$ cat config.mk
export PLATFORM = ihp-sg13g2
export DESIGN_NAME = rr_req_queue
export DESIGN_NICKNAME = d
export VERILOG_FILES = /design/src/rtl/rr_req_queue.sv
export SDC_FILE = /design/constraint.sdc
export NUM_CORES = 1
export LEC_CHECK = 0
export BUFFER_PORTS_ARGS = -buffer_cell sg13g2_buf_2
export CORE_ASPECT_RATIO = 2
export CORE_UTILIZATION = 30
export DETAILED_ROUTE_END_ITERATION = 10
export PLACE_DENSITY = 0.48
export SYNTH_ARGS = -nofsm -noshare
export SYNTH_HDL_FRONTEND = slang
export SYNTH_SLANG_ARGS = --single-unit
$ cat constraint.sdc
create_clock -name clk -period 1.19 [get_ports clk]
set_input_delay 0.238 -clock clk [delete_from_list [all_inputs] [get_ports clk]]
set_output_delay 0.238 -clock clk [all_outputs]
set_load 0.01 [all_outputs]
$ cat src/rtl/rr_req_queue.sv
// ============================================================================
//  Module      : rr_req_queue
//  Description : Four per-channel FIFOs feeding a 4-way round-robin arbiter,
//                with a single registered, channel-tagged output.
//  Revision    : 1.0
// ============================================================================
`default_nettype none

module rr_req_queue #(
  parameter int DATA_W = 8,
  parameter int DEPTH  = 4
) (
  input  logic                  clk,
  input  logic                  rst,
  input  logic [3:0]            wr_en,
  input  logic [4*DATA_W-1:0]   wr_data,
  output logic [3:0]            full,
  output logic                  req0,
  output logic                  req1,
  output logic                  req2,
  output logic                  req3,
  input  logic                  gnt0,
  input  logic                  gnt1,
  input  logic                  gnt2,
  input  logic                  gnt3,
  output logic                  out_valid,
  output logic [DATA_W-1:0]     out_data,
  output logic [1:0]            out_ch,
  output logic [3:0]            ovf,
  output logic                  gnt_err
);

  localparam int CNT_W = $clog2(DEPTH) + 1;
  localparam int PTR_W = $clog2(DEPTH);

  logic [3:0]             w_gnt;
  logic [3:0]             w_req;
  logic [3:0]             w_full;
  logic [3:0]             w_push;
  logic [3:0]             w_pop;
  logic [1:0]             w_sel;
  logic                   w_any;
  logic                   w_multi;
  logic                   w_pop_ok;
  logic                   w_gnt_bad;
  logic [3:0][DATA_W-1:0] w_head;

  logic                   r_out_valid;
  logic [DATA_W-1:0]      r_out_data;
  logic [1:0]             r_out_ch;
  logic [3:0]             r_ovf;
  logic                   r_gnt_err;

  assign w_gnt = {gnt3, gnt2, gnt1, gnt0};

  // Lowest-index grant wins; a pop only happens if that channel has data.
  always_comb begin
    w_sel = 2'd0;
    for (int i = 3; i >= 0; i--) begin
      if (w_gnt[i]) w_sel = 2'(i);
    end
  end

  assign w_any     = |w_gnt;
  assign w_multi   = |(w_gnt & (w_gnt - 4'd1));
  assign w_pop_ok  = w_any && w_req[w_sel];
  assign w_gnt_bad = w_multi || (w_any && !w_req[w_sel]);
  assign w_pop     = w_pop_ok ? (4'b0001 << w_sel) : 4'b0000;
  assign w_push    = wr_en & ~w_full;

  for (genvar n = 0; n < 4; n++) begin : g_ch
    logic [DATA_W-1:0] r_mem [DEPTH];
    logic [PTR_W-1:0]  r_wptr;
    logic [PTR_W-1:0]  r_rptr;
    logic [CNT_W-1:0]  r_cnt;

    // Storage is deliberately left out of reset.
    always_ff @(posedge clk) begin
      if (w_push[n]) r_mem[r_wptr] <= wr_data[n*DATA_W +: DATA_W];
    end

    always_ff @(posedge clk or negedge rst) begin
      if (!rst) begin
        r_wptr <= '0;
        r_rptr <= '0;
        r_cnt  <= '0;
      end else begin
        if (w_push[n]) r_wptr <= r_wptr + PTR_W'(1);
        if (w_pop[n])  r_rptr <= r_rptr + PTR_W'(1);
        if (w_push[n] && !w_pop[n])      r_cnt <= r_cnt + CNT_W'(1);
        else if (!w_push[n] && w_pop[n]) r_cnt <= r_cnt - CNT_W'(1);
      end
    end

    assign w_full[n] = (r_cnt == CNT_W'(DEPTH));
    assign w_req[n]  = (r_cnt != '0);
    assign w_head[n] = r_mem[r_rptr];
  end : g_ch

  always_ff @(posedge clk or negedge rst) begin
    if (!rst) begin
      r_out_valid <= 1'b0;
      r_out_data  <= '0;
      r_out_ch    <= 2'd0;
      r_ovf       <= 4'b0000;
      r_gnt_err   <= 1'b0;
    end else begin
      r_out_valid <= w_pop_ok;
      if (w_pop_ok) begin
        r_out_data <= w_head[w_sel];
        r_out_ch   <= w_sel;
      end
      // A full channel drops the push even if it pops on the same edge.
      r_ovf <= r_ovf | (wr_en & w_full);
      if (w_gnt_bad) r_gnt_err <= 1'b1;
    end
  end

  assign full      = w_full;
  assign req0      = w_req[0];
  assign req1      = w_req[1];
  assign req2      = w_req[2];
  assign req3      = w_req[3];
  assign out_valid = r_out_valid;
  assign out_data  = r_out_data;
  assign out_ch    = r_out_ch;
  assign ovf       = r_ovf;
  assign gnt_err   = r_gnt_err;

endmodule

`default_nettype wire

==> run_results.csv, run 1 <==
group,metric,value,unit
outcome,status,"finished, violations left",
outcome,violations,"fanout limit",
sta,timing.hold.ws,0.150,ns
sta,period_share,99.8,%
place,placed_cells,792,
setup_path,crit_arrival,1.36,ns
detailed_routing,dr.pass1.iters,4,
sta,fin_ws,0.00258,ns
clocking,cts_hold_buf,0,
die,dieArea,65400,um^2
synth,ys.warnings.count,1,
synth,synth.distinct_cells,35,
layout,fin_util,39.8,%
clocking,cts_buffers,49,
global_route,overflow,0,
setup_path,path_cells,"or3_1 > nand3_1 > nand4_1 > o21ai_1 > buf_8 > mux2_2",
detailed_routing,wl,28.0,mm
layout,fin_cells,858,
sta,maxSlewHeadroom,90.6,%
hold_path,min_to,"ovf[0]",
detailed_routing,antenna_left,0,
global_route,track_usage,5.89,%
clocking,clk_pin_slew,0.02,ns
die,floorplan.rows,81,
place,gp_congestion,0.479,
sta,tightest_slew,0.236,ns
sta,hold_viol_final,0,
global_route,grt_max_degree,17,
synth,netlist_area,14400,um^2
setup_path,critPathKind,"flip-flop to flip-flop",
power,combPwrFrac,24.3,%
hold_path,hold_path_class,"primary input to flip-flop",
synth,seq_area_frac_synth,58.6,%
clocking,clk_path_buf_depth,3,
detailed_routing,vias,4983,
detailed_routing,vias_per_cell,5.81,
layout,final_common_cell,"dfrbpq_1",
global_route,antenna_found_initial,0,
clocking,cts_max_level,5,
synth,syn_inst,559,
die,taps,0,
hold_path,min_from,"wr_en[0]",
global_route,grt_pass1_wl,41.7,mm
die,die_w,190,um
setup_path,critPathMaxFanout,7,
layout,fin_area,18800,um^2
power,intPower,22.0,mW
setup_path,worst-path-buf-inv,1,
die,io_pins,66,
setup_path,critPathCaptureType,"flip-flop",
sta,drv_fanout,1,
detailed_routing,wire_per_inst,32.6,um
setup_path,reg2reg_from,"g_ch[3].r_cnt[0]",
sta,min_period,1.19,ns
die,die_height,344,um
global_route,grt_pass1_vias,5519,
hold_path,holdPathStages,2,
clocking,clock_latency,0.30,ns
place,pre_cts_slack,-0.134,ns
synth,synthFlopType,"dfrbpq_1",
die,core_area,47200,um^2
setup_path,slowest_delay,0.19,ns
power,peakVddDrop,0.0106,V
sta,rsz0062_at_grt,"yes",
place,hpwl,21.2,mm
die,initial_core_util,30.5,%
sta,slew_violations,0,
setup_path,reg2reg_depth,6,
power,clkPwrFrac,29.4,%
sta,setup_violations,0,
power,power_density,1490,nW/um^2
synth,avgSynthCellArea,25.7,um^2
setup_path,required,1.36,ns
setup_path,startpoint_type,"flip-flop",
clocking,cts_tree,"built",
sta,clock.fmax,0.842,GHz
layout,final_nets,890,
layout,syn_to_final_growth,30.7,%
setup_path,slowest_stage,"dfrbpq_1",
detailed_routing,drt_iter0_drc,240,
place,io_buffers,65,
job,cap_viol_max_count,0,
setup_path,reg2reg_setup_slack,0.003,ns
clocking,cts_root_buf,"buf_16",
detailed_routing,drc,0,
place,post_dp_cell_area,16300,um^2
sta,finClkSkew,0.00790,ns
layout,diodes,0,
synth,ys_ff_latch,172,
layout,drive_gt1_share,19.9,%
clocking,cts_sinks,172,
setup_path,reg2reg_to,"out_data[7]",
power,pwr-share-seq,46.3,%
power,p_leak,1920,nW
power,swShare,21.5,%
layout,final_cell_mix,"168 x dfrbpq_1, 136 x mux2_1, 128 x tiehi, 76 x buf_2",
setup_path,path_delay_family,"simple AND/OR/NAND/NOR gates",
power,switchingPower,6.03,mW
## cells in the mapped netlist, types with 7 or more instances
| master | instances | share of area (%) |
|---|---|---|
| xor2_1 | 8 | 0.81 |
| and2_1 | 7 | 0.44 |
| inv_1 | 11 | 0.42 |
| mux4_1 | 32 | 8.5 |
| a22oi_1 | 17 | 1.3 |
| o21ai_1 | 11 | 0.69 |
| nor2_1 | 12 | 0.61 |
| nand3_1 | 12 | 0.76 |
| a21oi_1 | 11 | 0.69 |
| mux2_1 | 136 | 17 |
| dfrbpq_1 | 172 | 59 |
| nand2_1 | 20 | 1.0 |
| buf_1 | 26 | 1.3 |
| xnor2_1 | 18 | 1.8 |
| nand2b_1 | 8 | 0.51 |
## sequential cells by signal, indices dropped and copies added (netlist names)
| register | cells |
|---|---|
| g_ch.r_cnt | 12 |
| g_ch.r_mem | 128 |
| g_ch.r_rptr | 8 |
| g_ch.r_wptr | 8 |
| gnt_err | 1 |
| out_ch | 2 |
| out_data | 8 |
| out_valid | 1 |
| ovf | 4 |
## final cells by class
| cell class | instances | area (um^2) |
|---|---|---|
| Fill cell | 2845 | 28400 |
| Clock buffer | 49 | 2220 |
| Inverter | 12 | 67.1 |
| Tie cell | 128 | 929 |
| Timing Repair Buffer | 152 | 1600 |
| Sequential cell | 172 | 8430 |
| Multi-Input combinational cell | 333 | 5460 |
| Clock inverter | 12 | 65.3 |
## worst max-delay path by stage
stage,slack [ns],endpoint,start,depth (start not counted)
floorplan,-0.05,out_data[0],g_ch[2].r_cnt[2],8
global placement,-0.14,out_data[6],gnt3,7
detailed placement,-0.13,out_data[6],gnt1,7
CTS,-0.02,full[3],g_ch[3].r_cnt[1],5
global route,-0.05,out_data[7],g_ch[1].r_cnt[2],6
finish,0.003,out_data[7],g_ch[3].r_cnt[0],6
## routing by layer
| metal | global-route usage, % | routed length (um) | vias up |
|---|---|---|---|
| Metal5 | 0 | 0 | - |
| Metal4 | 0 | 800 | 0 |
| Metal3 | 8.34 | 11100 | 53 |
| Metal2 | 16.1 | 16100 | 2259 |
| Metal1 | - | - | 2671 |
## power by group through the flow
stage	Sequential (mW)	Combinational (mW)	Clock, mW
3_5_place_dp	13.0	6.75	0
5_1_grt	13.2	7.39	8.60
3_3_place_gp	12.9	6.72	0
4_1_cts	13.0	6.89	8.35
2_1_floorplan	12.6	5.01	0
6_report	13.0	6.82	8.23
## kinds of logic after synthesis
group           after synthesis  synth area share (%)
flops                       172                  58.6
mux                         170                  25.9
simple gates                 90                  5.75
buf+inv                      53                  3.57
compound gates               47                  3.42
xor+xnor                     26                  2.63
other cells                   1                0.0505
## repair_timing
item	in CTS	in global routing
pin swaps	3	5
gates resized for setup	7	17
endpoints found under the setup margin	24	67
endpoints found under the hold margin	0	0
setup buffers	1	4
## stage by stage
stage          power (mW)  setup TNS [ns]
6_report             28.0               0
5_1_grt              29.2          -0.334
4_1_cts              28.3         -0.0210
3_5_place_dp         19.8          -0.919
3_3_place_gp         19.6          -0.654
2_1_floorplan        17.6          -0.373
No activity file was read; power rests on OpenSTA's default activity.
==> inputs of run 2 (changes only) <==
--- a/config.mk
+++ b/config.mk
@@ -6,10 +6,12 @@
 export NUM_CORES = 1
 export LEC_CHECK = 0
 export BUFFER_PORTS_ARGS = -buffer_cell sg13g2_buf_2
-export CORE_ASPECT_RATIO = 2
+export CELL_PAD_IN_SITES_DETAIL_PLACEMENT = 0
+export CELL_PAD_IN_SITES_GLOBAL_PLACEMENT = 1
+export CORE_ASPECT_RATIO = 1.1
 export CORE_UTILIZATION = 30
 export DETAILED_ROUTE_END_ITERATION = 10
-export PLACE_DENSITY = 0.48
+export PLACE_DENSITY = 0.54
 export SYNTH_ARGS = -nofsm -noshare
 export SYNTH_HDL_FRONTEND = slang
 export SYNTH_SLANG_ARGS = --single-unit
==> run 2 against run 1 <==
Effect of this change: setup slack got worse by 0.020 ns; combinational power fell by 0.6%; the run ends with fanout limit, setup timing unresolved; first-iteration DRC count fell by 7.9%; clock skew decreased by 0.0012 ns; power is 8.3% lower; cell area is 4.0% lower; largest power group unchanged; register-to-register slack is essentially flat; largest cell class unchanged; sequential share of layout area grew 1.9 points; highest routed layer is now Metal5; routed wire length fell by 1.8%; critical path depth down 1; sequential cell count is the same; utilization decreased by 1.7 points.
==> run_results.csv, run 2 (synthesis results as in run 1) <==
group,metric,value,unit
die,core_area,47200,um^2
global_route,antenna_found_initial,0,
sta,min_period,1.21,ns
layout,drive_gt1_share,20.3,%
hold_path,min_to,"ovf[0]",
setup_path,critPathKind,"flip-flop to primary output",
layout,reg.largest.list,"g_ch.r_mem (128), g_ch.r_cnt (12)",
sta,setup_violations,2,
place,hpwl,20.7,mm
power,combPwrFrac,26.4,%
clocking,clk_pin_slew,0.03,ns
layout,final_common_cell,"dfrbpq_1",
setup_path,reg2reg_from,"g_ch[0].r_cnt[1]",
sta,timing.hold.ws,0.0728,ns
power,pwr-share-seq,50.7,%
hold_path,holdPathStages,2,
setup_path,reg2reg_to,"out_data[7]",
sta,rsz0062_at_grt,"yes",
setup_path,slowest_stage,"dfrbpq_2",
setup_path,critPathMaxFanout,3,
detailed_routing,drt_iter0_drc,221,
place,post_dp_cell_area,16200,um^2
layout,final_cell_mix,"170 x dfrbpq_1, 136 x mux2_1, 128 x tiehi, 81 x buf_2, 48 x buf_8",
place,placed_cells,788,
die,die_height,265,um
setup_path,slowest_delay,0.19,ns
sta,fin_ws,-0.0179,ns
clocking,cts_hold_buf,0,
layout,diodes,0,
place,io_buffers,65,
setup_path,reg2reg_setup_slack,0,ns
global_route,grt_pass1_vias,5583,
setup_path,reg2reg_depth,8,
die,dieArea,64500,um^2
clocking,clk_path_buf_depth,3,
outcome,violations,"fanout limit, setup timing",
layout,largest_reg_flops,128,
die,initial_core_util,30.4,%
global_route,grt_pass1_wl,41.4,mm
detailed_routing,wl,27.5,mm
place,gp_congestion,0.488,
sta,hold_viol_final,0,
power,intPower,20.0,mW
die,die_w,244,um
die,taps,0,
detailed_routing,vias,4965,
job,cap_viol_max_count,0,
clocking,cts_root_buf,"buf_8",
detailed_routing,drc,0,
clocking,clock_latency,0.37,ns
detailed_routing,wire_per_inst,32.1,um
sta,slew_violations,0,
sta,period_share,102,%
sta,maxSlewHeadroom,88.2,%
sta,finClkSkew,0.00669,ns
clocking,cts_max_level,5,
power,clkPwrFrac,23.0,%
detailed_routing,dr.pass1.iters,4,
sta,drv_fanout,1,
power,power,25.7,mW
power,peakVddDrop,0.0239,V
clocking,cts_sinks,172,
detailed_routing,antenna_left,0,
layout,syn_to_final_growth,25.4,%
clocking,cts_tree,"built",
die,io_pins,66,
setup_path,startpoint_type,"flip-flop",
detailed_routing,drt-metal2-wl,14.6,mm
outcome,status,"finished, violations left",
clocking,cts_buffers,49,
layout,fin_area,18000,um^2
layout,top_register,"g_ch.r_mem",
sta,tightest_slew,0.297,ns
setup_path,worst-path-buf-inv,3,
die,floorplan.rows,60,
setup_path,path_delay_family,"buffers and inverters",
power,p_leak,1950,nW
global_route,track_usage,5.78,%
global_route,overflow,0,
detailed_routing,vias_per_cell,5.79,
layout,final_nets,890,
setup_path,critPathCaptureType,"primary output",
power,switchingPower,5.69,mW
power,power_density,1430,nW/um^2
global_route,grt_max_degree,17,
hold_path,min_from,"wr_en[0]",
setup_path,crit_arrival,0.97,ns
hold_path,hold_path_class,"primary input to flip-flop",
layout,fin_cells,858,
setup_path,crit_start,"g_ch[0].r_cnt[1]",
place,pre_cts_slack,-0.0410,ns
detailed_routing,dr_wl_metal4,367,um
setup_path,required,0.95,ns
sta,clock.fmax,0.828,GHz
detailed_routing,wl_metal3,12.5,mm
power,swShare,22.1,%
setup_path,path_cells,"buf_1 > nor2_2 > and2_1 > buf_2 > buf_8",
-- run 2: cell count changes in the layout (fill, tap and decap cells not counted), moves of 3 or more --
cell / before / now
buf_2: 76 / 81
buf_1: 49 / 46
buf_16: 49 / 16
buf_8: 18 / 48
-- run 2: worst reg2reg max path, stage delays in order, from the launching register on --
cell,delay (ns)
dfrbpq_2,0.19
nor3_2,0.13
inv_2,0.06
buf_1,0.07
o21ai_1,0.05
nand4_1,0.15
o21ai_1,0.12
buf_8,0.14
mux2_2,0.17
-- run 2: area by class of cell --
cell class,count,area [um^2]
clock inverters,12,65.3
repair buffers,152,1570
tie cells,128,929
inverters,12,68.9
flip-flops and latches,172,8430
multi-input cells,333,5450
fillers,2880,29200
clock buffers,49,1500
-- run 2: per-stage QoR --
step           utilization [%]   TNS, ns
3_3_place_gp              34.4   -0.0195
2_1_floorplan                -    -0.373
4_1_cts                   37.8  -0.00917
5_1_grt                   38.1    -0.910
3_5_place_dp              34.4    -0.143
6_report                  38.1   -0.0227
-- run 2: metal layers --
layer,share of wire [%],vias up,track usage [%]
Metal5,0.025,-,0
Metal4,1.3,2,0.0671
Metal3,46,62,9.73
Metal2,53,2252,13.7
Metal1,-,2649,-
-- run 2: repair_timing --
action,4_1_cts,5_1_grt
pin swaps,5,7
setup buffers,6,7
endpoints found under the setup margin,8,18
gates resized for setup,12,14
-- run 2: how the worst max path moves through the flow --
stage	depth (start not counted)	slack [ns]	endpoint
after floorplan	8	-0.05	out_data[0]
after global placement	7	-0.02	out_data[6]
after detailed placement	7	-0.04	out_data[6]
after CTS	8	-0.007	out_data[7]
after global routing	8	-0.11	out_data[7]
final	5	-0.02	full[0]
-- run 2: power groups by stage --
stage                     Sequential (mW)  Clock (mW)  Combinational, mW
after floorplan                      12.6           0               5.01
after global placement               13.0           0               6.57
after detailed placement             13.1           0               6.64
after CTS                            13.1        6.01               6.78
after global routing                 13.3        6.28               7.38
final                                13.0        5.90               6.78
==> inputs of run 3 (changes only) <==
--- a/config.mk
+++ b/config.mk
@@ -5,13 +5,15 @@
 export SDC_FILE = /design/constraint.sdc
 export NUM_CORES = 1
 export LEC_CHECK = 0
+export ABC_AREA = 1
 export BUFFER_PORTS_ARGS = -buffer_cell sg13g2_buf_2
 export CELL_PAD_IN_SITES_DETAIL_PLACEMENT = 0
 export CELL_PAD_IN_SITES_GLOBAL_PLACEMENT = 1
 export CORE_ASPECT_RATIO = 1.1
 export CORE_UTILIZATION = 30
 export DETAILED_ROUTE_END_ITERATION = 10
-export PLACE_DENSITY = 0.54
+export MAX_ROUTING_LAYER = Metal4
+export PLACE_DENSITY = 0.57
 export SYNTH_ARGS = -nofsm -noshare
 export SYNTH_HDL_FRONTEND = slang
 export SYNTH_SLANG_ARGS = --single-unit
==> run 3 against run 2 <==
Effect of this change: the run ends with fanout limit unresolved; power shrank 2.4%; sequential share of layout area fell by 2.7 points; combinational power down 2%; clock power increased by 1%; utilization is 1.0 points higher; worst hold slack got worse by 0.0035 ns; critical endpoint unchanged.
==> run_results.csv, run 3 <==
group,metric,value,unit
outcome,status,"finished, violations left",
outcome,violations,"fanout limit",
job,cap_viol_max_count,0,
synth,synth_most_common_cell,"o21ai_1",
setup_path,startpoint_type,"flip-flop",
setup_path,critPathKind,"flip-flop to primary output",
detailed_routing,drt_iter0_drc,289,
setup_path,critPathMaxFanout,4,
layout,seqCellArea,8440,um^2
power,power_density,1310,nW/um^2
global_route,grt_pass1_wl,47.6,mm
sta,min_period,1.17,ns
sta,hold_viol_final,0,
global_route,grt_max_degree,17,
detailed_routing,vias_per_cell,5.27,
sta,finClkSkew,0.00922,ns
power,p_leak,1950,nW
place,post_dp_cell_area,17200,um^2
sta,fin_ws,0.0206,ns
layout,final_cell_mix,"186 x o21ai_1, 162 x dfrbpq_1, 150 x nand2_1, 128 x tiehi, 119 x inv_1",
global_route,antenna_found_initial,0,
sta,clock.fmax,0.855,GHz
synth,syn_inst,939,
sta,period_share,98.3,%
clocking,clk_pin_slew,0.03,ns
layout,syn_to_final_growth,28.5,%
die,taps,0,
place,hpwl,23.8,mm
hold_path,holdPathStages,2,
hold_path,hold_path_class,"primary input to flip-flop",
setup_path,required,0.95,ns
place,io_buffers,65,
clocking,cts_tree,"built",
layout,final_nets,1322,
global_route,overflow,0,
setup_path,crit_arrival,0.93,ns
detailed_routing,wl_metal3,13.8,mm
sta,rsz0062_at_grt,"yes",
layout,drive_gt1_share,18.4,%
synth,synth.distinct_cells,29,
synth,ys.warnings.count,1,
synth,synth_area_leader_cell,"dfrbpq_1",
layout,final_common_cell,"o21ai_1",
layout,fill_cells,3156,
sta,maxSlewHeadroom,92.3,%
synth,seq_area_frac_synth,56.5,%
global_route,track_usage,8.58,%
layout,top_register,"g_ch.r_mem",
layout,largest_reg_flops,128,
synth,synthTopCellsByCount,"186 x o21ai_1, 172 x dfrbpq_1, 162 x nand2_1, 112 x inv_1, 72 x a21oi_1",
sta,tightest_slew,0.192,ns
layout,multiInputGateArea,5440,um^2
global_route,grt_pass1_vias,7338,
die,initial_core_util,30.5,%
clocking,cts_sinks,172,
die,io_pins,66,
die,core_area,48900,um^2
setup_path,reg2reg_depth,11,
clocking,cts_hold_buf,0,
detailed_routing,antenna_left,0,
synth,synth_top_area_share,56.5,%
die,die_w,248,um
synth,ys_ff_latch,172,
synth,avgSynthCellArea,15.9,um^2
die,die_height,269,um
sta,slew_violations,0,
detailed_routing,drc,0,
power,peakVddDrop,0.0193,V
detailed_routing,drt-metal2-wl,16.2,mm
clocking,cts_buffers,49,
detailed_routing,wl,30.6,mm
clocking,cts_root_buf,"buf_8",
synth,netlist_area,14900,um^2
die,dieArea,66500,um^2
setup_path,critPathCaptureType,"primary output",
layout,diodes,0,
clocking,clk_path_buf_depth,3,
detailed_routing,vias,6793,
detailed_routing,wire_per_inst,23.7,um
detailed_routing,dr.pass1.iters,4,
synth,yosys-top-cells-area,"dfrbpq_1 57%, o21ai_1 11%, nand2_1 7.9%",
sta,drv_fanout,1,
power,power,25.1,mW
sta,timing.hold.ws,0.0693,ns
layout,fin_area,19200,um^2
die,floorplan.rows,61,
place,pre_cts_slack,-0.0689,ns
clocking,clock_latency,0.37,ns
detailed_routing,dr_wl_metal4,599,um
synth,synthFlopType,"dfrbpq_1",
detailed_routing,routed.top_layer,"Metal4",
clocking,cts_max_level,5,
sta,setup_violations,0,
layout,reg.largest.list,"g_ch.r_mem (128), g_ch.r_cnt (12)",
place,gp_congestion,0.582,
-- run 3: worst paths after layout --
path,from,end,slack [ns]
max,g_ch[0].r_cnt[0],full[0],0.02
min,wr_en[1],ovf[1],0.07
max reg2reg,g_ch[1].r_cnt[1],g_ch[0].r_cnt[1],0.06
min reg2reg,ovf[2],ovf[2],0.28
max in group asynchronous,rst,g_ch[2].r_cnt[1],0.67
min in group asynchronous,rst,g_ch[2].r_rptr[1],0.19
-- run 3: per-stage QoR --
stage,setup TNS (ns),util (%),instances
after floorplan,0,-,1066
after global placement,-0.0834,35.1,1208
after detailed placement,-0.602,35.1,1208
after CTS,-0.0452,38.5,1273
after global routing,-0.570,39.2,1290
final,0,39.2,1290
-- run 3: layout make-up --
class                      count  share of cell area, %
clock buffer                  49                   7.85
clock inverter                12                  0.341
inverter                     115                   3.36
multi-input combinational    600                   28.4
sequential                   172                   44.1
tie                          128                   4.85
timing repair buffer         214                   11.2
-- run 3: what timing repair did --
action | CTS | global route
endpoints found under the hold margin | 0 | 0
gates resized for setup | 12 | 45
setup buffers | 6 | 18
pin swaps | 4 | 12
endpoints found under the setup margin | 29 | 89
-- run 3: metal layers --
| layer | up-vias | track usage (%) |
|---|---|---|
| Metal5 | - | - |
| Metal2 | 2984 | 14.7 |
| Metal3 | 55 | 10.5 |
| Metal4 | 0 | 0.0391 |
| Metal1 | 3754 | - |
-- run 3: worst max-delay path: stages, from the launching register on --
cell	delay, ns
dfrbpq_2	0.18
nor2_2	0.11
inv_2	0.04
nor2_2	0.06
buf_2	0.10
buf_8	0.07
-- run 3: logic make-up (layout without fill, tap and decap cells) --
logic type / after synthesis / after routing / synth area share [%]
flops: 172 / 172 / 56.5
simple gates: 300 / 300 / 16.1
mux: 7 / 7 / 0.852
compound gates: 272 / 272 / 16.9
xor+xnor: 21 / 21 / 2.04
other cells: 1 / 128 / 0.0487
buf+inv: 166 / 390 / 7.62
-- run 3: power breakdown --
| group | internal, mW | switching [mW] | total [mW] |
|---|---|---|---|
| Clock | 4.02 | 1.94 | 5.96 |
| Combinational | 2.96 | 3.69 | 6.65 |
| Sequential | 11.5 | 0.972 | 12.5 |
